This run uses the IHP SG13G2 PDK with a modified .lib file. The gates' delay, capacitance and power values were changed, so the results differ from those of the original IHP SG13G2. The other PDK files (.lef, .gds, wire RC) are unchanged.

`src/rtl/cmp_pkg.sv`:
```
// Shared definitions for the pipelined X/Y comparator: flag bit positions,
// the relation bundle and a saturating increment helper for the counters.
package cmp_pkg;

    // Bit positions inside the packed flag vector.
    localparam int FLG_V  = 0;
    localparam int FLG_N  = 1;
    localparam int FLG_Z  = 2;
    localparam int FLG_C  = 3;
    localparam int FLAG_W = 4;

    // One-hot relational result; exactly one field is set for a valid result.
    typedef struct packed {
        logic lt;
        logic eq;
        logic gt;
    } rel_t;

    // Returns value+1, or value unchanged once it has reached 2^width-1.
    // Operates on a 32-bit container; callers cast to their own width.
    function automatic logic [31:0] sat_inc(input logic [31:0] value, input int width);
        logic [31:0] max_val;
        max_val = (width >= 32) ? 32'hFFFF_FFFF : ((32'd1 << width) - 32'd1);
        return (value >= max_val) ? value : value + 32'd1;
    endfunction

endpackage

```
`src/rtl/cmp_flags.sv`:
```
// Combinational flag and relation decode for X-Y, given the precomputed
// difference, borrow and operand sign bits.
module cmp_flags
    import cmp_pkg::*;
#(
    parameter int WIDTH = 4
) (
    input  logic [WIDTH-1:0]  d,
    input  logic              b,
    input  logic              x_msb,
    input  logic              y_msb,
    input  logic              is_signed,
    output logic [FLAG_W-1:0] flags,
    output rel_t              rel
);

    // Decode status flags, then derive the mode-dependent relation from them.
    always_comb begin
        // NOTE: every output gets a default first so no path can infer a latch.
        flags = '0;
        rel   = '0;

        flags[FLG_Z] = (d == '0);
        flags[FLG_N] = d[WIDTH-1];
        flags[FLG_C] = b;
        flags[FLG_V] = (x_msb != y_msb) && (d[WIDTH-1] != x_msb);

        rel.eq = flags[FLG_Z];
        rel.lt = is_signed ? (flags[FLG_N] ^ flags[FLG_V]) : flags[FLG_C];
        rel.gt = !rel.lt && !rel.eq;
    end

endmodule

```
`src/rtl/cmp_pipe.sv`:
```
// Two-stage pipelined X/Y comparator with valid/ready handshakes on both
// sides and saturating per-outcome counters of delivered results.
module cmp_pipe
    import cmp_pkg::*;
#(
    parameter int WIDTH = 4,
    parameter int CNT_W = 8
) (
    input  logic             clk,
    input  logic             rst,
    input  logic             in_valid,
    output logic             in_ready,
    input  logic [WIDTH-1:0] x,
    input  logic [WIDTH-1:0] y,
    input  logic             is_signed,
    output logic             out_valid,
    input  logic             out_ready,
    output logic             flag_v,
    output logic             flag_n,
    output logic             flag_z,
    output logic             flag_c,
    output logic             lt,
    output logic             eq,
    output logic             gt,
    input  logic             clr,
    output logic [CNT_W-1:0] lt_cnt,
    output logic [CNT_W-1:0] eq_cnt,
    output logic [CNT_W-1:0] gt_cnt
);

    // Stage 1: difference, borrow and the operand sign bits. Only the MSBs of
    // x/y are ever consumed downstream (for overflow), so only they are kept.
    logic             s1_valid;
    logic [WIDTH-1:0] s1_d;
    logic             s1_b;
    logic             s1_x_msb;
    logic             s1_y_msb;
    logic             s1_signed;

    // Stage 2: registered flags and relation driving the outputs.
    logic [FLAG_W-1:0] s2_flags;
    rel_t              s2_rel;

    logic [FLAG_W-1:0] flags_next;
    rel_t              rel_next;
    logic [WIDTH:0]    diff_ext;
    logic              adv2;
    logic              in_fire;
    logic              out_fire;

    // Zero-extended subtract: the extra top bit is the borrow (x < y unsigned).
    assign diff_ext = {1'b0, x} - {1'b0, y};

    assign adv2     = !out_valid || out_ready;
    assign in_ready = !s1_valid || adv2;
    assign in_fire  = in_valid && in_ready;
    assign out_fire = out_valid && out_ready;

    cmp_flags #(
        .WIDTH (WIDTH)
    ) u_flags (
        .d         (s1_d),
        .b         (s1_b),
        .x_msb     (s1_x_msb),
        .y_msb     (s1_y_msb),
        .is_signed (s1_signed),
        .flags     (flags_next),
        .rel       (rel_next)
    );

    // Stage 1 capture: load on input transfer, drain when stage 2 takes it.
    always_ff @(posedge clk or posedge rst) begin
        if (rst) begin
            // NOTE: sequential state uses non-blocking assignments so every
            // register samples pre-edge values regardless of statement order.
            s1_valid  <= 1'b0;
            s1_d      <= '0;
            s1_b      <= 1'b0;
            s1_x_msb  <= 1'b0;
            s1_y_msb  <= 1'b0;
            s1_signed <= 1'b0;
        end else if (in_fire) begin
            s1_valid  <= 1'b1;
            s1_d      <= diff_ext[WIDTH-1:0];
            s1_b      <= diff_ext[WIDTH];
            s1_x_msb  <= x[WIDTH-1];
            s1_y_msb  <= y[WIDTH-1];
            s1_signed <= is_signed;
        end else if (adv2) begin
            s1_valid  <= 1'b0;
        end
    end

    // Stage 2 capture: advance whenever the output slot is free or draining;
    // data only changes when a real result moves in, so outputs hold on stall.
    always_ff @(posedge clk or posedge rst) begin
        if (rst) begin
            out_valid <= 1'b0;
            s2_flags  <= '0;
            s2_rel    <= '0;
        end else if (adv2) begin
            out_valid <= s1_valid;
            if (s1_valid) begin
                s2_flags <= flags_next;
                s2_rel   <= rel_next;
            end
        end
    end

    // Outcome counters: clear wins over a same-cycle increment.
    always_ff @(posedge clk or posedge rst) begin
        if (rst) begin
            lt_cnt <= '0;
            eq_cnt <= '0;
            gt_cnt <= '0;
        end else if (clr) begin
            lt_cnt <= '0;
            eq_cnt <= '0;
            gt_cnt <= '0;
        end else if (out_fire) begin
            if (s2_rel.lt) lt_cnt <= CNT_W'(sat_inc(32'(lt_cnt), CNT_W));
            if (s2_rel.eq) eq_cnt <= CNT_W'(sat_inc(32'(eq_cnt), CNT_W));
            if (s2_rel.gt) gt_cnt <= CNT_W'(sat_inc(32'(gt_cnt), CNT_W));
        end
    end

    assign flag_v = s2_flags[FLG_V];
    assign flag_n = s2_flags[FLG_N];
    assign flag_z = s2_flags[FLG_Z];
    assign flag_c = s2_flags[FLG_C];
    assign lt     = s2_rel.lt;
    assign eq     = s2_rel.eq;
    assign gt     = s2_rel.gt;

endmodule

```
`config.mk`:
```
export PLATFORM = ihp-sg13g2
export DESIGN_NAME = cmp_pipe
export DESIGN_NICKNAME = d
export VERILOG_FILES = /design/src/rtl/cmp_pkg.sv /design/src/rtl/cmp_flags.sv /design/src/rtl/cmp_pipe.sv
export SDC_FILE = /design/constraint.sdc
export NUM_CORES = 1
export LEC_CHECK = 0
export BUFFER_PORTS_ARGS = -buffer_cell sg13g2_buf_4
export CORE_ASPECT_RATIO = 0.9
export CORE_MARGIN = 25
export CORE_UTILIZATION = 40
export DETAILED_ROUTE_END_ITERATION = 16
export LIB_FILES = /design/modified/sg13g2_stdcell_typ_1p20V_25C.lib
export PLACE_DENSITY_LB_ADDON = 0.15
export SKIP_CTS_REPAIR_TIMING = 1
export SLEW_MARGIN = 5
export SYNTH_ARGS = -nofsm -noshare
export SYNTH_HDL_FRONTEND = slang
export SYNTH_SLANG_ARGS = --single-unit
export TNS_END_PERCENT = 10
```
`constraint.sdc`:
```
create_clock -name clk -period 1.4 [get_ports clk]
set_input_delay 0.07 -clock clk [delete_from_list [all_inputs] [get_ports clk]]
set_output_delay 0.07 -clock clk [all_outputs]
set_load 0.05 [all_outputs]
```
`ihp-sg13g2_excerpts/config.mk`:
```
# Some lines of ihp-sg13g2/config.mk
# A value set with ?= is a default, which the design's own settings replace.
export DONT_USE_CELLS += \
sg13g2_lgcp_1 \
sg13g2_sighold \
sg13g2_slgcp_1 \
sg13g2_dfrbp_2
export MIN_ROUTING_LAYER    ?= Metal2
export MAX_ROUTING_LAYER    ?= Metal5
```
`ihp-sg13g2_excerpts/tech.lef`:
```
# Some lines of ihp-sg13g2/lef/sg13g2_tech.lef
LAYER Metal2
  TYPE ROUTING ;
  DIRECTION VERTICAL ;
  PITCH 0.48 ;
  WIDTH 0.20 ;
END Metal2
LAYER Metal3
  TYPE ROUTING ;
  DIRECTION HORIZONTAL ;
  PITCH 0.42 ;
  WIDTH 0.20 ;
END Metal3
LAYER Metal4
  TYPE ROUTING ;
  DIRECTION VERTICAL ;
  PITCH 0.48 ;
  WIDTH 0.20 ;
END Metal4
LAYER Metal5
  TYPE ROUTING ;
  DIRECTION HORIZONTAL ;
  PITCH 0.42 ;
  WIDTH 0.20 ;
END Metal5
# Some lines of ihp-sg13g2/lef/sg13g2_stdcell.lef
SITE CoreSite
  CLASS CORE ;
  SIZE 0.48 BY 3.78 ;
END CoreSite
```
`ihp-sg13g2_excerpts/setRC.tcl`:
```
# Some lines of ihp-sg13g2/setRC.tcl
# kohm/um and pF/um, for estimates until the routed wires are extracted.
set_layer_rc -layer Metal2 -resistance 2.53519E-03 -capacitance 1.69121E-04
set_layer_rc -layer Metal3 -resistance 1.54329E-03 -capacitance 1.82832E-04
set_layer_rc -layer Metal4 -resistance 6.31424E-04 -capacitance 1.66454E-04
set_layer_rc -layer Metal5 -resistance 6.84051E-04 -capacitance 8.57431E-05
set_wire_rc -signal -resistance 2.07259E-03 -capacitance 1.73072E-04
set_wire_rc -clock -resistance 2.48603E-03 -capacitance 1.44812E-04
```
`ihp-sg13g2_excerpts/modified/cells.lib`:
```
/* modified .lib (not the original values) */
/* Excerpt of the modified library that the flow read. It holds, for a selection of cell families,
   the type with the most total area after synthesis (run 1). Some cells of the worst setup path
   after synthesis (run 1) are included. Some of that path's arcs have their delay table, with only
   the index points near the path's slews and loads. Of an arc's conditions, only those that set its
   delay on the path are kept. Further tables are examples, with their first few index points only.
   Everything else is left out. */
/* /design/modified/sg13g2_stdcell_typ_1p20V_25C.lib (modified) */
library (sg13g2_stdcell_typ_1p20V_25C) {
  delay_model : table_lookup;
  capacitive_load_unit (1,pf);
  leakage_power_unit : "1pW";
  time_unit : "1ns";
  voltage_unit : "1V";
  nom_voltage : 1.2;
  power_lut_template (POWER_7x7ds1) {
    variable_1 : input_transition_time;
    variable_2 : total_output_net_capacitance;
  }
  lu_table_template (TIMING_DELAY_7x7ds1) {
    variable_1 : input_net_transition;
    variable_2 : total_output_net_capacitance;
  }
  power_lut_template (passive_POWER_7x1ds1) {
    variable_1 : input_transition_time;
  }
  cell (sg13g2_a21oi_1) {
    area : 9.072;
    cell_leakage_power : 123.635;
    pin (Y) {
      direction : "output";
      function : "!((A1*A2)+B1)";
      max_capacitance : 0.3;
      timing () {
        related_pin : "A1";
        timing_sense : negative_unate;
        timing_type : combinational;
        cell_rise (TIMING_DELAY_7x7ds1) {
          index_1 ("0.0186, 0.0966, 0.174");
          index_2 ("0.001, 0.0234, 0.039");
          values ( \
            "0.068958, 0.262693, 0.395042", \
            "0.106792, 0.310408, 0.44338", \
            "0.127503, 0.350524, 0.485188" \
          );
        }
      }
    }
    pin (A1) {
      direction : "input";
      capacitance : 0.00322489;
    }
    pin (A2) {
      direction : "input";
      capacitance : 0.00326295;
    }
    pin (B1) {
      direction : "input";
      capacitance : 0.00307977;
    }
  }
  cell (sg13g2_and4_1) {
    area : 14.5152;
    cell_leakage_power : 167.1;
    pin (X) {
      direction : "output";
      function : "(A*B*C*D)";
      max_capacitance : 0.3;
      timing () {
        related_pin : "A";
        timing_sense : positive_unate;
        timing_type : combinational;
        cell_rise (TIMING_DELAY_7x7ds1) {
          index_1 ("0.0186, 0.0966");
          index_2 ("0.001, 0.0234, 0.039");
          values ( \
            "0.157021, 0.271377, 0.334261", \
            "0.198527, 0.31383, 0.376602" \
          );
        }
      }
    }
    pin (A) {
      direction : "input";
      capacitance : 0.00227498;
    }
    pin (B) {
      direction : "input";
      capacitance : 0.00239596;
    }
    pin (C) {
      direction : "input";
      capacitance : 0.00239154;
    }
    pin (D) {
      direction : "input";
      capacitance : 0.00239918;
    }
  }
  cell (sg13g2_buf_1) {
    area : 7.2576;
    cell_leakage_power : 55.1585;
    pin (X) {
      direction : "output";
      function : "A";
      max_capacitance : 0.3;
      timing () {
        related_pin : "A";
        timing_sense : positive_unate;
        timing_type : combinational;
        cell_rise (TIMING_DELAY_7x7ds1) {
          index_1 ("0.0966, 0.174");
          index_2 ("0.0234, 0.039");
          values ( \
            "0.225334, 0.291241", \
            "0.257876, 0.323658" \
          );
        }
      }
    }
    pin (A) {
      direction : "input";
      capacitance : 0.00233129;
    }
  }
  cell (sg13g2_dfrbpq_1) {
    area : 48.9888;
    cell_leakage_power : 561.568;
    pin (Q) {
      direction : "output";
      function : "IQ";
      max_capacitance : 0.3;
      timing () {
        related_pin : "CLK";
        timing_sense : non_unate;
        timing_type : rising_edge;
        cell_rise (TIMING_DELAY_7x7ds1) {
          index_1 ("0.0186, 0.0966");
          index_2 ("0.039, 0.0648, 0.108, 0.18");
          values ( \
            "0.378767, 0.481541, 0.652486, 0.937309", \
            "0.433482, 0.535744, 0.706802, 0.991807" \
          );
        }
      }
    }
    pin (CLK) {
      direction : "input";
      capacitance : 0.00282507;
      internal_power () {
        rise_power (passive_POWER_7x1ds1) {
          index_1 ("0.0186, 0.0966, 0.174");
          values ( \
            "0.0192214, 0.0185493, 0.0185952" \
          );
        }
      }
    }
    pin (D) {
      direction : "input";
      capacitance : 0.00144801;
    }
    pin (RESET_B) {
      direction : "input";
      capacitance : 0.00518839;
    }
    ff (IQ,IQN) {
      clear : "RESET_B'";
      clocked_on : "CLK";
      next_state : "D";
    }
  }
  cell (sg13g2_inv_1) {
    area : 5.4432;
    cell_leakage_power : 40.9521;
    pin (Y) {
      direction : "output";
      function : "!(A)";
      max_capacitance : 0.3;
      timing () {
        related_pin : "A";
        timing_sense : negative_unate;
        timing_type : combinational;
        cell_rise (TIMING_DELAY_7x7ds1) {
          index_1 ("0.0186, 0.0966, 0.174");
          index_2 ("0.001, 0.0234");
          values ( \
            "0.0252946, 0.104423", \
            "0.0489951, 0.156676", \
            "0.0608349, 0.198067" \
          );
        }
      }
    }
    pin (A) {
      direction : "input";
      capacitance : 0.00372769;
    }
  }
  cell (sg13g2_mux2_1) {
    area : 18.144;
    cell_leakage_power : 120.706;
    pin (X) {
      direction : "output";
      function : "(!S*A0)+(S*A1)";
      max_capacitance : 0.3;
      timing () {
        related_pin : "S";
        timing_sense : negative_unate;
        timing_type : combinational;
        when : "(A0 * !A1)";
        cell_fall (TIMING_DELAY_7x7ds1) {
          index_1 ("0.174, 0.3294");
          index_2 ("0.001, 0.0234");
          values ( \
            "0.266707, 0.357631", \
            "0.308819, 0.399873" \
          );
        }
      }
      internal_power () {
        related_pin : "S";
        rise_power (POWER_7x7ds1) {
          index_1 ("0.0186, 0.0966");
          index_2 ("0.001, 0.0234, 0.039");
          values ( \
            "0.0107106, 0.0111597, 0.0111921", \
            "0.0106028, 0.0110291, 0.0110981" \
          );
        }
      }
    }
    pin (A0) {
      direction : "input";
      capacitance : 0.00350349;
    }
    pin (A1) {
      direction : "input";
      capacitance : 0.00363461;
    }
    pin (S) {
      direction : "input";
      capacitance : 0.00636339;
    }
  }
  cell (sg13g2_nand2_1) {
    area : 7.2576;
    cell_leakage_power : 82.0581;
    pin (Y) {
      direction : "output";
      function : "!(A*B)";
      max_capacitance : 0.3;
      timing () {
        related_pin : "B";
        timing_sense : negative_unate;
        timing_type : combinational;
        cell_rise (TIMING_DELAY_7x7ds1) {
          index_1 ("0.3294, 0.6408");
          index_2 ("0.001, 0.0234");
          values ( \
            "0.0983407, 0.260151", \
            "0.12432, 0.352689" \
          );
        }
      }
    }
    pin (A) {
      direction : "input";
      capacitance : 0.00282821;
    }
    pin (B) {
      direction : "input";
      capacitance : 0.00291856;
    }
  }
  cell (sg13g2_nand3b_1) {
    area : 12.7008;
    pin (Y) {
      direction : "output";
      function : "!(!A_N*B*C)";
      max_capacitance : 0.3;
      timing () {
        related_pin : "C";
        timing_sense : negative_unate;
        timing_type : combinational;
        cell_fall (TIMING_DELAY_7x7ds1) {
          index_1 ("0.3294, 0.6408");
          index_2 ("0.039, 0.0648");
          values ( \
            "0.465894, 0.650889", \
            "0.567368, 0.766632" \
          );
        }
      }
    }
    pin (A_N) {
      direction : "input";
      capacitance : 0.00217811;
    }
    pin (B) {
      direction : "input";
      capacitance : 0.00291363;
    }
    pin (C) {
      direction : "input";
      capacitance : 0.00293004;
    }
  }
  cell (sg13g2_nor2_1) {
    area : 7.2576;
    cell_leakage_power : 48.0956;
    pin (Y) {
      direction : "output";
      function : "!(A+B)";
      max_capacitance : 0.3;
      timing () {
        related_pin : "A";
        timing_sense : negative_unate;
        timing_type : combinational;
        cell_rise (TIMING_DELAY_7x7ds1) {
          index_1 ("0.0186, 0.0966");
          index_2 ("0.001, 0.0234");
          values ( \
            "0.0520154, 0.214417", \
            "0.0813571, 0.25301" \
          );
        }
      }
    }
    pin (A) {
      direction : "input";
      capacitance : 0.00370963;
    }
    pin (B) {
      direction : "input";
      capacitance : 0.00356125;
    }
  }
  cell (sg13g2_o21ai_1) {
    area : 9.072;
    cell_leakage_power : 129.173;
    pin (Y) {
      direction : "output";
      function : "!((A1+A2)*B1)";
      max_capacitance : 0.3;
      timing () {
        related_pin : "A1";
        timing_sense : negative_unate;
        timing_type : combinational;
        cell_rise (TIMING_DELAY_7x7ds1) {
          index_1 ("0.0186, 0.0966, 0.174");
          index_2 ("0.001, 0.0234, 0.039");
          values ( \
            "0.0768677, 0.257171, 0.380632", \
            "0.109651, 0.294437, 0.418223", \
            "0.130967, 0.32633, 0.450569" \
          );
        }
      }
      internal_power () {
        related_pin : "B1";
        rise_power (POWER_7x7ds1) {
          index_1 ("0.0186, 0.0966, 0.174");
          index_2 ("0.001, 0.0234");
          values ( \
            "0.00165709, 0.00215961", \
            "0.00150703, 0.00192866", \
            "0.00165211, 0.00178712" \
          );
        }
      }
    }
    pin (A1) {
      direction : "input";
      capacitance : 0.00333783;
    }
    pin (A2) {
      direction : "input";
      capacitance : 0.00330719;
    }
    pin (B1) {
      direction : "input";
      capacitance : 0.00317753;
    }
  }
  cell (sg13g2_or4_1) {
    area : 14.5152;
    cell_leakage_power : 78.1887;
    pin (X) {
      direction : "output";
      function : "(A+B+C+D)";
      max_capacitance : 0.3;
      timing () {
        related_pin : "A";
        timing_sense : positive_unate;
        timing_type : combinational;
        cell_rise (TIMING_DELAY_7x7ds1) {
          index_1 ("0.0186, 0.0966");
          index_2 ("0.001, 0.0234");
          values ( \
            "0.138477, 0.281242", \
            "0.226791, 0.369242" \
          );
        }
      }
    }
    pin (A) {
      direction : "input";
      capacitance : 0.00266549;
    }
    pin (B) {
      direction : "input";
      capacitance : 0.00257206;
    }
    pin (C) {
      direction : "input";
      capacitance : 0.00253832;
    }
    pin (D) {
      direction : "input";
      capacitance : 0.00245376;
    }
  }
  cell (sg13g2_xnor2_1) {
    area : 14.5152;
    cell_leakage_power : 130.494;
    pin (Y) {
      direction : "output";
      function : "!(A^B)";
      max_capacitance : 0.3;
      timing () {
        related_pin : "A";
        timing_sense : non_unate;
        timing_type : combinational;
        cell_rise (TIMING_DELAY_7x7ds1) {
          index_1 ("0.0186, 0.0966, 0.174");
          index_2 ("0.001, 0.0234");
          values ( \
            "0.0815942, 0.279622", \
            "0.122907, 0.327875", \
            "0.148571, 0.369551" \
          );
        }
      }
    }
    pin (A) {
      direction : "input";
      capacitance : 0.00522826;
    }
    pin (B) {
      direction : "input";
      capacitance : 0.00473213;
    }
  }
}
```
The following results are with the modified .lib, not the original.
=== Word-level counts from Yosys, hierarchy flattened ===
Cells that the tools add are included.

* Flip-flop bits (word level): 41
* Bits of input ports: 14
* Output and inout bits: 33

* Add/subtract/negate cells: 4
* Magnitude comparators: 3
* Equality and inequality tests: 5
* Mux-type cells: 15
* Bitwise logic cells: 1
* Reductions and logical operators: 20

{| class="wikitable"
|+ Operator list
! operator !! number
|-
| 2-to-1 mux 8 bit || 12
|-
| adder 8 x 1 -> 8 bit (second input constant) || 3
|-
| greater-or-equal comparator 8 bit (second input constant) || 3
|-
| nonzero test 2 bit || 5
|-
| AND reduction 3 bit || 3
|-
| != test 2 bit (second input constant) || 3
|-
| subtractor 4 x 4 -> 5 bit || 1
|-
| logical AND 1 bit || 4
|-
| logical NOT 1 bit || 4
|-
| logical NOT 4 bit || 1
|-
| 2-to-1 mux 1 bit || 3
|-
| logical OR 1 bit || 2
|-
| != test 1 bit || 2
|-
| AND reduction 2 bit || 1
|-
| XOR 1 bit || 1
|}

=== Longest topological paths before layout ===
Gate-level depths: netlist (run 1).

* Depth in word-level cells: 6
* Depth in mapped cells: 5
* Depth with buffers taken out: 4

=== By module ===
A second synthesis (run 1) with hierarchy kept.

* Cells, all modules: 204
* Area, all modules: 3,670.5 µm²

{| class="wikitable"
|+ By module, submodules not included
! module !! times used !! cells each !! area each (µm²) !! seq. area each (µm²)
|-
| cmp_pipe || 1 || 190 || 3,518.1 || 2,008.5
|-
| cmp_flags || 1 || 14 || 152.4 || 0.0
|}

=== Least setup slack after synthesis (run 1) ===
Ideal clock, no wire load.

* Path kind: register to register
* From: reg out_valid
* To: reg s1_y_msb
* Arrival time: 1.916 ns
* Required time: 1.219 ns
* Path slack: -0.697 ns
* Stages on the path, launching flop included: 5
* Cell sequence: dfrbpq_1 -> nand3b_1 -> nand2_1 -> buf_1 -> mux2_1

* Longest elaborated chain between the ends: 4

{| class="wikitable"
|+ Ends and longest elaborated chain
! item !! RTL line !! RTL
|-
| from (decl) || cmp_pipe.sv:16 || <nowiki>output logic out_valid,</nowiki>
|-
| from (signal assigned) || cmp_pipe.sv:102 || <nowiki>out_valid <= s1_valid;</nowiki>
|-
| logical NOT 1 bit || cmp_pipe.sv:54 || <nowiki>assign adv2 = !out_valid || out_ready;</nowiki>
|-
| logical OR 1 bit || cmp_pipe.sv:54 ||
|-
| logical OR 1 bit || cmp_pipe.sv:55 || <nowiki>assign in_ready = !s1_valid || adv2;</nowiki>
|-
| net in_ready || cmp_pipe.sv:12 || <nowiki>output logic in_ready,</nowiki>
|-
| logical AND 1 bit || cmp_pipe.sv:56 || <nowiki>assign in_fire = in_valid && in_ready;</nowiki>
|-
| to (signal assigned) || cmp_pipe.sv:87 || <nowiki>s1_y_msb <= y[WIDTH-1];</nowiki>
|-
| to (decl) || cmp_pipe.sv:37 || <nowiki>logic s1_y_msb;</nowiki>
|}

The timed path passes the listed nets, and every way through them passes these cells.
A chain may end at the register's enable or synchronous reset.

=== Worst setup path after layout (run 1) ===
* From: reg out_valid
* To: reg gt_cnt[2]

* Longest elaborated chain between the ends: 3

{| class="wikitable"
|+ Ends and longest elaborated chain
! item !! RTL line !! RTL
|-
| logical AND 1 bit || cmp_pipe.sv:57 || <nowiki>assign out_fire = out_valid && out_ready;</nowiki>
|-
| nonzero test 2 bit (no line) || -- ||
|-
| AND reduction 3 bit (no line) || -- ||
|-
| to (signal assigned) || cmp_pipe.sv:123 || <nowiki>if (s2_rel.gt) gt_cnt <= CNT_W'(sat_inc(32'(gt_cnt), CNT_W));</nowiki>
|-
| to (decl) || cmp_pipe.sv:28 || <nowiki>output logic [CNT_W-1:0] gt_cnt</nowiki>
|}

Every way passes these cells.

=== The excerpt's cells in the synthesized netlist (run 1) ===
{| class="wikitable"
|+ Instances and area
! library cell !! number !! area (µm²)
|-
| dfrbpq_1 || 40 || 1,959.6
|-
| mux2_1 || 12 || 217.7
|-
| o21ai_1 || 20 || 181.4
|-
| nor2_1 || 21 || 152.4
|-
| nand2_1 || 20 || 145.2
|-
| a21oi_1 || 13 || 117.9
|-
| xnor2_1 || 7 || 101.6
|-
| and4_1 || 6 || 87.1
|-
| inv_1 || 12 || 65.3
|-
| buf_1 || 5 || 36.3
|-
| or4_1 || 2 || 29.0
|-
| nand3b_1 || 2 || 25.4
|-
| types not in the excerpt (14) || 61 || 611.5
|-
| all cells || 221 || 3,730.4
|}

=== Worst setup path after synthesis (run 1), arc by arc ===
Ideal clock, no wire load.

* Path kind: register to register
* Launch clock arrival: 0.0000 ns

{| class="wikitable"
|+ Arcs
! library cell !! arc !! transitions !! slew at the input (ns) !! fanout !! load capacitance (pF) !! arc delay (ns)
|-
| dfrbpq_1 || CLK -> Q || rise -> rise || 0.0000 || 8 || 0.0704 || 0.4906
|-
| nand3b_1 || C -> Y || rise -> fall || 0.4167 || 5 || 0.0604 || 0.6512
|-
| nand2_1 || B -> Y || fall -> rise || 0.6172 || 3 || 0.0077 || 0.1894
|-
| buf_1 || A -> X || rise -> rise || 0.1627 || 10 || 0.0350 || 0.3020
|-
| mux2_1 || S -> X || rise -> fall || 0.2280 || 1 || 0.0015 || 0.2832
|}

* Arrival time: 1.9163 ns
* Required time: 1.2192 ns
* Path slack: -0.6971 ns

The following results are with the modified .lib, not the original.
==> results of run 1 <==
==> through the flow <==
| stage | cell area, sq um | cells | utilization (%) | power, mW |
|---|---|---|---|---|
| finish | 5124 | 338 | 58.19 | 4.061 |
| global route | 5124 | 338 | 58.19 | 4.173 |
| CTS | 4915 | 328 | 55.82 | 4.059 |
| detailed placement | 4734 | 312 | 53.76 | 3.517 |
| global placement | 4734 | 312 | 53.76 | 3.515 |
| floorplan | 3752 | 221 | - | 3.310 |
==> Yosys cell counts <==
library cell	n
sg13g2_and2_1	3
sg13g2_nand2b_1	4
sg13g2_dfrbpq_1	40
sg13g2_and3_1	2
sg13g2_or2_1	3
sg13g2_xnor2_1	7
sg13g2_nor3_1	11
sg13g2_nor4_1	5
sg13g2_a21oi_1	13
sg13g2_a221oi_1	1
sg13g2_nand2b_2	1
sg13g2_mux2_1	12
sg13g2_nor2_1	21
sg13g2_inv_1	12
sg13g2_and4_1	6
sg13g2_nand4_1	7
sg13g2_or3_2	1
sg13g2_nand3b_1	2
sg13g2_nand2_1	20
sg13g2_nand3_1	11
sg13g2_o21ai_1	20
sg13g2_xor2_1	1
sg13g2_nor2b_1	9
sg13g2_or3_1	2
sg13g2_buf_1	5
sg13g2_or4_1	2
==> path summary, 6_finish.rpt <==
check | from | endpoint | slack [ns] | cells past startpoint
max in group asynchronous | rst | s1_b | 0.77 | 3
hold / removal | clr | gt_cnt[2] | -0.08 | 2
setup / recovery | out_valid | gt_cnt[2] | -0.07 | 4
hold reg to reg | s1_d[0] | s1_d[0] | 0.43 | 2
setup reg to reg | out_valid | gt_cnt[2] | -0.07 | 4
min in group asynchronous | rst | gt_cnt[1] | 0.44 | 3
==> routing by layer <==
metal / up-vias / global-route usage [%] / wire length [um]
Metal3: 12 / 8.178 / 3378
Metal2: 808 / 12.32 / 4054
Metal5: - / 0 / 0
Metal1: 1047 / - / -
Metal4: 0 / 0 / 31
==> state kept, by name (all words and copies together) (netlist names) <==
| signal | cells |
|---|---|
| out_valid | 1 |
| s1_b | 1 |
| gt | 1 |
| s1_signed | 1 |
| eq_cnt | 8 |
| gt_cnt | 8 |
| s1_x_msb | 1 |
| s2_flags | 4 |
| lt | 1 |
| s1_d | 4 |
| s1_y_msb | 1 |
| s1_valid | 1 |
| lt_cnt | 8 |
==> layout by cell type (no fill, tap or decap), drive strengths merged <==
cell type,n
nand3,11
mux2,12
nand3b,2
o21ai,20
inv,12
dfrbpq,40
xnor2,7
nor3,11
a21oi,13
nand4,7
and2,3
xor2,1
or4,2
nor2b,9
and3,2
nor4,5
nand2b,5
nand2,20
buf,116
and4,6
dlygate4sd3,6
a221oi,1
nor2,21
or3,3
or2,3
==> worst max-delay path, cell delays in order (launching register included) <==
cell and delay, ns:
sg13g2_dfrbpq_2 0.34, sg13g2_nand3_1 0.22, sg13g2_or2_1 0.33, sg13g2_or3_1 0.30, sg13g2_a21oi_1 0.12
==> kinds of logic after synthesis <==
family	Yosys count	share of synthesized area [%]
xor gates and xnor gates	8	3.113
buffers and inverters	17	2.724
DFF	40	52.53
AOI/OAI and AO/OA	34	8.414
muxes	12	5.837
and+or+nand+nor	110	27.38
==> power by group <==
group	switching (mW)	internal [mW]
registers	0.0499	2.90
clock network	0.261	0.318
logic	0.280	0.255
total	0.591	3.47
==> layout make-up <==
type / count / share of cell area (%)
clock buffer: 16 / 3.541
inverter: 12 / 1.275
multi-input combinational: 164 / 33.68
sequential: 40 / 38.31
timing repair buffer: 106 / 23.19
==> results.py, run 1 <==
metrics = {
    "floorplan": {
        "dieArea_sq_um": 21500,
        "tap_cells": 0,
        "floorplan_row_count": 23,
        "die_y_um": 141.6,
        "start_util_pct": 42.37,
        "design.portCount": 47,
        "fp.dieW_um": 151.8,
        "design.core.area_sq_um": 8805,
    },
    "timing": {
        "tns_ns": -0.1300,
        "worst_pin_slew_ns": 0.3418,
        "fin_crit_sh_pct": 104.7,
        "report.final.hold_viol_count": 2,
        "rsz0062_at_grt": "yes",
        "final_setup_vio_count": 4,
        "finalClockSkew_ns": 0.006808,
        "final.setup.worst_slack_ns": -0.06522,
        "fanout_violations": 0,
        "fin_crit_ns": 1.465,
        "fin_worst_hold_slack_ns": -0.07804,
        "timing.max_slew.rel_slack_pct": 86.37,
        "timing_max_transition_violations_final": 0,
        "max_freq_mhz": 682.5,
    },
    "routing": {
        "final_antenna_net_count": 0,
        "drt_drc_violations_left": 0,
        "drt_pass1_iterations": 4,
        "routed_wl_mm": 7.464,
        "detailroute.via_count": 1867,
        "first_iter_violations": 100,
        "vias_per_cell": 5.524,
        "routedWlPerCell_um": 22.08,
    },
    "hold_path": {
        "hold_path_class": "in -> reg",
    },
    "place": {
        "preCtsSetupSlack_ns": -0.06236,
        "port_buffer_count": 46,
        "routability_congestion": 0.4821,
        "post-dp-hpwl_mm": 5.949,
    },
    "clock_network": {
        "clk_latency_ns": 0.38,
        "cts-root-buf": "sg13g2_buf_4",
        "cts.sink_count": 40,
        "cts-htree-levels": 3,
        "clk_transition_reported_paths_ns": 0.07,
        "cts_buffers": 9,
        "clock_tree.buffer_depth": 2,
        "cts_tree": "built",
    },
    "logic_synthesis": {
        "synth_area_per_cell_sq_um": 16.88,
        "cells_after_synthesis": 221,
        "synth_top_area_cell": "sg13g2_dfrbpq_1",
        "synth_area_leaders": "sg13g2_dfrbpq_1 53%, sg13g2_mux2_1 5.8%, sg13g2_o21ai_1 4.9%, sg13g2_nor2_1 4.1%, sg13g2_nand2_1 3.9%",
        "ys_types": 26,
        "share_of_synthesized_area_occupied_by_flip_flops_and_latches_pct": 52.53,
        "post_synth_instance_area_sq_um": 3730,
        "ys_ff_latch": 40,
        "ys_warn_count": 1,
        "synthDominantCellAreaShare_pct": 52.53,
        "syn_nets": 235,
    },
    "status": {
        "violated_checks": "negative hold slack, negative setup slack",
        "outcome": "complete, but fails checks",
    },
    "worst_setup_path": {
        "critPathArrivalTime_ns": 1.67,
        "worst-setup-path-type": "reg -> reg",
        "timing.critical_path.required_ns": 1.60,
        "critPathMaxFanout": 7,
        "startpoint_type": "register",
        "endpoint_kind_of_the_worst_setup_timing_path": "register",
    },
    "cells_and_area": {
        "seqCellArea_sq_um": 1963,
        "num-nets-final": 347,
        "area_growth_syn_to_layout_pct": 37.35,
        "multi_input_comb_area_sq_um": 1725,
        "antenna_cells": 0,
        "layout-drive-gt1-share_pct": 21.30,
        "fillerInstances": 500,
    },
    "power_and_ir_drop": {
        "power.leakage_nw": 183.5,
        "powerDensity_nw_per_um2": 792.6,
        "peak_supply_drop_v": 0.008218,
    },
    "global_route": {
        "antenna_violations_before_repair": 0,
        "number_of_global_route_vias_before_repair": 1944,
        "gr-total-overflow": 0,
        "grt_first_pass_wirelength_mm": 12.19,
        "largest_net_degree_at_the_start_of_global_routing": 9,
        "globalRouteTotalUtil_pct": 4.997,
    },
    "flow_run": {
        "drv_cap": 0,
    },
}
Note: power is estimated with default switching activity, not from simulation.
==> run 2: changes to the inputs <==
==> constraint.sdc (replaced) <==
create_clock -name clk -period 1.4 [get_ports clk]
set_input_delay 0.07 -clock clk [delete_from_list [all_inputs] [get_ports clk]]
set_output_delay 0.07 -clock clk [all_outputs]
set_load 0.1 [all_outputs]
The following results are with the modified .lib, not the original.
==> results.py, run 2 (same netlist as run 1, synthesis figures left out) <==
metrics = {
    "status": {
        "outcome": "complete, but fails checks",
        "violated_checks": "negative setup slack",
    },
    "timing": {
        "final_setup_vio_count": 8,
        "fin_crit_ns": 1.454,
        "fanout_violations": 0,
        "timing.max_slew.rel_slack_pct": 85.04,
        "rsz0062_at_grt": "yes",
        "final.setup.worst_slack_ns": -0.05382,
        "worst_pin_slew_ns": 0.3751,
        "timing_max_transition_violations_final": 0,
        "fin_crit_sh_pct": 103.8,
        "report.final.hold_viol_count": 0,
        "max_freq_mhz": 687.8,
        "finalClockSkew_ns": 0.006998,
        "fin_worst_hold_slack_ns": 0.01807,
        "tns_ns": -0.2070,
    },
    "floorplan": {
        "start_util_pct": 42.37,
        "design.core.area_sq_um": 8805,
        "tap_cells": 0,
        "fp.dieW_um": 151.8,
        "die_y_um": 141.6,
        "dieArea_sq_um": 21500,
        "design.portCount": 47,
        "floorplan_row_count": 23,
    },
    "worst_setup_path": {
        "setup.reg_to_reg.worst_slack_ns": -0.05,
        "cp_top_family": "simple AND/OR/NAND/NOR gates",
        "startpoint_type": "register",
        "worst-setup-path-type": "reg -> reg",
        "critical_path.cell_chain": "nand3_1 > or2_1 > or3_1 > a21oi_1",
        "r2r_start": "out_valid",
        "critical_path_buf_inv_count": 0,
        "cpPeakStageDelay_ns": 0.33,
        "critPathMaxFanout": 5,
        "endpoint_kind_of_the_worst_setup_timing_path": "register",
        "timing.critical_path.required_ns": 1.58,
        "critPathArrivalTime_ns": 1.64,
        "worst_setup_path_startpoint": "out_valid",
        "cp_slowest_cell": "sg13g2_or2_1",
    },
    "cells_and_area": {
        "layout-drive-gt1-share_pct": 22.02,
        "layout.cell_area.non_filler_sq_um": 5118,
        "layout.core_utilization_pct": 58.13,
        "seqCellArea_sq_um": 1963,
        "antenna_cells": 0,
        "largest_registers": "eq_cnt (8), gt_cnt (8), lt_cnt (8)",
        "area_growth_syn_to_layout_pct": 37.21,
        "layout.cells.most_common_list": "53 x sg13g2_buf_4, 48 x sg13g2_buf_1, 38 x sg13g2_dfrbpq_1, 21 x sg13g2_nor2_1, 20 x sg13g2_o21ai_1",
        "num-nets-final": 345,
        "fillerInstances": 483,
        "multi_input_comb_area_sq_um": 1691,
        "final_common_cell": "sg13g2_buf_4",
    },
    "clock_network": {
        "cts-htree-levels": 3,
        "clk_transition_reported_paths_ns": 0.07,
        "cts_tree": "built",
        "cts-root-buf": "sg13g2_buf_4",
        "clk_latency_ns": 0.37,
        "clock_tree.buffer_depth": 2,
        "cts.sink_count": 40,
        "cts_buffers": 9,
    },
    "global_route": {
        "number_of_global_route_vias_before_repair": 1909,
        "largest_net_degree_at_the_start_of_global_routing": 9,
        "antenna_violations_before_repair": 0,
        "globalRouteTotalUtil_pct": 4.873,
        "grt_first_pass_wirelength_mm": 11.99,
        "gr-total-overflow": 0,
    },
    "routing": {
        "drt_pass1_iterations": 4,
        "first_iter_violations": 98,
        "wl_metal2_mm": 4.140,
        "drt_drc_violations_left": 0,
        "final_antenna_net_count": 0,
        "route.metal4.wl_um": 63,
        "vias_per_cell": 5.542,
        "detailroute.via_count": 1862,
        "routed_wl_mm": 7.582,
        "routed-wl-metal3_mm": 3.377,
        "routedWlPerCell_um": 22.57,
    },
    "power_and_ir_drop": {
        "powerDensity_nw_per_um2": 825.2,
        "power.leakage_nw": 187.0,
        "report.power.total_mw": 4.224,
        "peak_supply_drop_v": 0.006001,
    },
    "place": {
        "post-dp-hpwl_mm": 5.982,
        "port_buffer_count": 46,
        "placement.cell_area_sq_um": 4745,
        "routability_congestion": 0.4837,
    },
    "flow_run": {
        "drv_cap": 0,
    },
    "hold_path": {
        "hold_path_class": "in -> reg",
        "min-delay-start": "y[3]",
    },
}
## run 2: path summary, 6_finish.rpt
check	endpoint	cells after the start
worst max-delay path	gt_cnt[2]	4
worst min-delay path	s1_b	3
worst max register to register	gt_cnt[2]	4
worst min register to register	s1_d[1]	2
max in group asynchronous	lt	4
min in group asynchronous	lt_cnt[5]	2
## run 2: where the power goes
| part | total, mW | switching [mW] | internal [mW] |
|---|---|---|---|
| clock | 0.591 | 0.272 | 0.319 |
| sequential | 2.95 | 0.0523 | 2.90 |
| combinational | 0.685 | 0.416 | 0.269 |
| total | 4.22 | 0.740 | 3.48 |
## run 2: final cells by class
cell class | instances | area share (%)
multi-input combinational | 164 | 33.04
sequential | 40 | 38.36
inverter | 12 | 1.276
timing repair buffer | 104 | 23.79
clock buffer | 16 | 3.545
## run 2: layer usage
layer / track usage, % / share of wire (%)
Metal3: 7.809 / 45
Metal5: 0 / 0
Metal2: 12.24 / 55
Metal4: 0 / 0.83
## run 2: worst register-to-register path, stage by stage, from the launching register on
cell             delay [ns]
sg13g2_dfrbpq_2        0.32
sg13g2_nand3_1         0.19
sg13g2_or2_1           0.33
sg13g2_or3_1           0.31
sg13g2_a21oi_1         0.13
## run 2: stage by stage
step | worst slack [ns] | cells
after global routing | -0.1451 | 336
after global placement | -0.001652 | 311
after detailed placement | -0.05323 | 311
after floorplan | -0.8951 | 221
final | -0.05382 | 336
after CTS | -0.1304 | 327
==> run 3: changes to the inputs <==
Settings changed: CORE_MARGIN 25 to 17, SYNTH_HIERARCHICAL set to 1.
The following results are with the modified .lib, not the original.
==> results.py, run 3 <==
metrics = {
    "worst_setup_path": {
        "r2r_start": "out_valid",
        "cpPeakStageDelay_ns": 0.32,
        "worst-setup-path-type": "reg -> out",
        "reg2reg_depth": 6,
        "cp_slowest_cell": "sg13g2_dfrbpq_2",
        "timing.critical_path.required_ns": 1.33,
        "endpoint_kind_of_the_worst_setup_timing_path": "primary output",
        "setup.reg_to_reg.worst_slack_ns": -0.009,
        "critPathMaxFanout": 4,
        "worst_r2r_endpoint": "lt_cnt[3]",
        "critical_path.cell_chain": "buf_8 > nand3b_1 > buf_2 > buf_16",
        "critPathArrivalTime_ns": 1.34,
        "startpoint_type": "register",
    },
    "logic_synthesis": {
        "synth-main-ff-cell": "sg13g2_dfrbpq_1",
        "synth_top_area_cell": "sg13g2_dfrbpq_1",
        "synth_area_leaders": "sg13g2_dfrbpq_1 55%, sg13g2_xnor2_1 7.9%, sg13g2_nor2_1 6.3%, sg13g2_mux2_1 4.9%, sg13g2_nand2_1 3.0%",
        "cells_after_synthesis": 204,
        "post_synth_instance_area_sq_um": 3671,
        "synth_area_per_cell_sq_um": 17.99,
        "synthDominantCellAreaShare_pct": 54.72,
        "ys_types": 30,
        "yosys.cell_count.top_type": "sg13g2_dfrbpq_1",
        "ys_ff_latch": 41,
        "synth.cells.most_frequent": "41 x sg13g2_dfrbpq_1, 32 x sg13g2_nor2_1, 20 x sg13g2_xnor2_1",
        "ys_warn_count": 4,
        "syn_nets": 218,
        "share_of_synthesized_area_occupied_by_flip_flops_and_latches_pct": 54.72,
    },
    "hold_path": {
        "hold_path_class": "in -> reg",
        "hold_end": "s1_d[0]",
        "whs_path_depth": 3,
        "min-delay-start": "y[0]",
    },
    "cells_and_area": {
        "layout.cell_area.non_filler_sq_um": 5064,
        "layout.cells.most_common_list": "55 x sg13g2_buf_4, 41 x sg13g2_buf_1, 34 x sg13g2_dfrbpq_1, 32 x sg13g2_nor2_1, 20 x sg13g2_xnor2_1",
        "layout-drive-gt1-share_pct": 29.49,
        "area_growth_syn_to_layout_pct": 37.96,
        "stdcell_count": 312,
        "largest_registers": "eq_cnt (8), gt_cnt (8), lt_cnt (8)",
        "num-nets-final": 321,
        "layout.core_utilization_pct": 58.06,
        "final_common_cell": "sg13g2_buf_4",
        "antenna_cells": 0,
    },
    "timing": {
        "report.final.hold_viol_count": 0,
        "timing.max_slew.rel_slack_pct": 86.68,
        "max_freq_mhz": 709.6,
        "timing_max_transition_violations_final": 0,
        "fin_crit_ns": 1.409,
        "final.setup.worst_slack_ns": -0.009260,
        "worst_pin_slew_ns": 0.3339,
        "finalClockSkew_ns": 0.01065,
        "fin_worst_hold_slack_ns": 0.02532,
        "rsz0062_at_grt": "yes",
        "final_setup_vio_count": 4,
        "fanout_violations": 0,
        "fin_crit_sh_pct": 100.7,
    },
    "clock_network": {
        "clk_transition_reported_paths_ns": 0.07,
        "cts-root-buf": "sg13g2_buf_4",
        "cts_buffers": 9,
        "cts_tree": "built",
        "cts-htree-levels": 3,
        "clk_latency_ns": 0.37,
        "clock_tree.buffer_depth": 2,
        "cts.sink_count": 41,
    },
    "routing": {
        "vias_per_cell": 5.340,
        "drt_drc_violations_left": 0,
        "first_iter_violations": 78,
        "drt_pass1_iterations": 6,
        "routed_wl_mm": 6.627,
        "detailroute.via_count": 1666,
        "routedWlPerCell_um": 21.24,
        "final_antenna_net_count": 0,
    },
    "global_route": {
        "grt.busiest_layer": "Metal2",
        "antenna_violations_before_repair": 0,
        "number_of_global_route_vias_before_repair": 1726,
        "grt.metal2_usage_pct": 13.52,
        "globalRoutemetal3Util_pct": 8.949,
        "grt_first_pass_wirelength_mm": 10.46,
        "gr-total-overflow": 0,
        "globalRoutemetal4Util_pct": 0,
        "globalRouteTotalUtil_pct": 5.505,
        "largest_net_degree_at_the_start_of_global_routing": 9,
    },
    "power_and_ir_drop": {
        "netSwitchingFraction_pct": 18.12,
        "comb_power_share_pct": 17.8,
        "pwr-share-clk_pct": 14.2,
        "powerDensity_nw_per_um2": 890.4,
        "peak_supply_drop_v": 0.007523,
        "seq_power_share_pct": 68.0,
        "net-switching-power_uw": 817.2,
        "intPower_mw": 3.692,
        "power.leakage_nw": 184.6,
    },
    "floorplan": {
        "fp.dieW_um": 135.0,
        "start_util_pct": 42.08,
        "design.core.area_sq_um": 8722,
        "design.portCount": 47,
        "dieArea_sq_um": 16860,
        "tap_cells": 0,
        "floorplan_row_count": 23,
        "die_y_um": 124.9,
    },
    "place": {
        "port_buffer_count": 46,
        "placement.cell_area_sq_um": 4676,
        "post-dp-hpwl_mm": 5.290,
        "dp.cells": 288,
        "routability_congestion": 0.4848,
    },
    "flow_run": {
        "drv_cap": 0,
    },
    "status": {
        "violated_checks": "negative setup slack",
        "outcome": "complete, but fails checks",
    },
}
-- run 3: cell count changes in the layout (fill, tap and decap cells not counted), moves of 7 or more --
cell,change
sg13g2_xnor2_1,+13
sg13g2_nor2_1,+11
sg13g2_o21ai_1,-10
sg13g2_nor3_1,-7
sg13g2_buf_1,-7
sg13g2_nand3_1,-7
sg13g2_a21oi_1,-7
-- run 3: through the flow --
stage / TNS, ns / total power [mW] / setup slack [ns]
2_1_floorplan: -17.44 / 3.658 / -0.8534
5_1_grt: -1.625 / 4.617 / -0.1591
6_report: -0.02248 / 4.509 / -0.009260
4_1_cts: -0.2593 / 4.497 / -0.1765
3_5_place_dp: -0.008781 / 3.896 / -0.008781
3_3_place_gp: 0 / 3.891 / 0.01560
-- run 3: worst max path at each step --
stage                     slack [ns]  startpoint  depth (start not counted)   endpoint
after global routing           -0.16   out_valid                          4   in_ready
after detailed placement      -0.009   lt_cnt[4]                          5  lt_cnt[6]
after floorplan                -0.85   out_valid                          5    s1_d[2]
after CTS                      -0.18   out_valid                          4   in_ready
final                         -0.009   out_valid                          4   in_ready
after global placement          0.02   out_valid                          6  lt_cnt[5]
-- run 3: layer usage --
| layer | wire (um) | vias up |
|---|---|---|
| Metal3 | 2868 | 12 |
| Metal1 | - | 916 |
| Metal4 | 54 | 3 |
| Metal5 | 24 | - |
| Metal2 | 3680 | 735 |
-- run 3: cell type report --
type / instances / area (sq um)
Inverter: 12 / 65.32
Clock buffer: 16 / 194.1
Fill cell: 481 / 3658
Multi-Input combinational cell: 142 / 1560
Timing Repair Buffer: 101 / 1223
Sequential cell: 41 / 2021
-- run 3: cell families (layout without fill, tap and decap cells) --
group	Yosys count	in the layout	share of synthesized area (%)
AND/OR/NAND/NOR	88	88	21.40
flip-flops	41	41	54.72
XOR/XNOR	26	26	10.28
buffers and inverters	21	129	3.806
AO/OA/AOI/OAI	18	18	4.844
multiplexers	10	10	4.943
-- run 3: worst max-delay path, delay by kind of cell (launching register included) --
kind	cells	cell delay (ns)
DFF	1	0.32
and+or+nand+nor	1	0.14
buffers and inverters	3	0.51
-- run 3: power by group through the flow --
stage / registers [mW] / logic (mW) / clock network [mW]
after floorplan: 3.41 / 0.252 / 0
after global placement: 3.12 / 0.774 / 0
after detailed placement: 3.12 / 0.779 / 0
after CTS: 3.06 / 0.782 / 0.654
after global routing: 3.07 / 0.844 / 0.703
final: 3.07 / 0.802 / 0.641
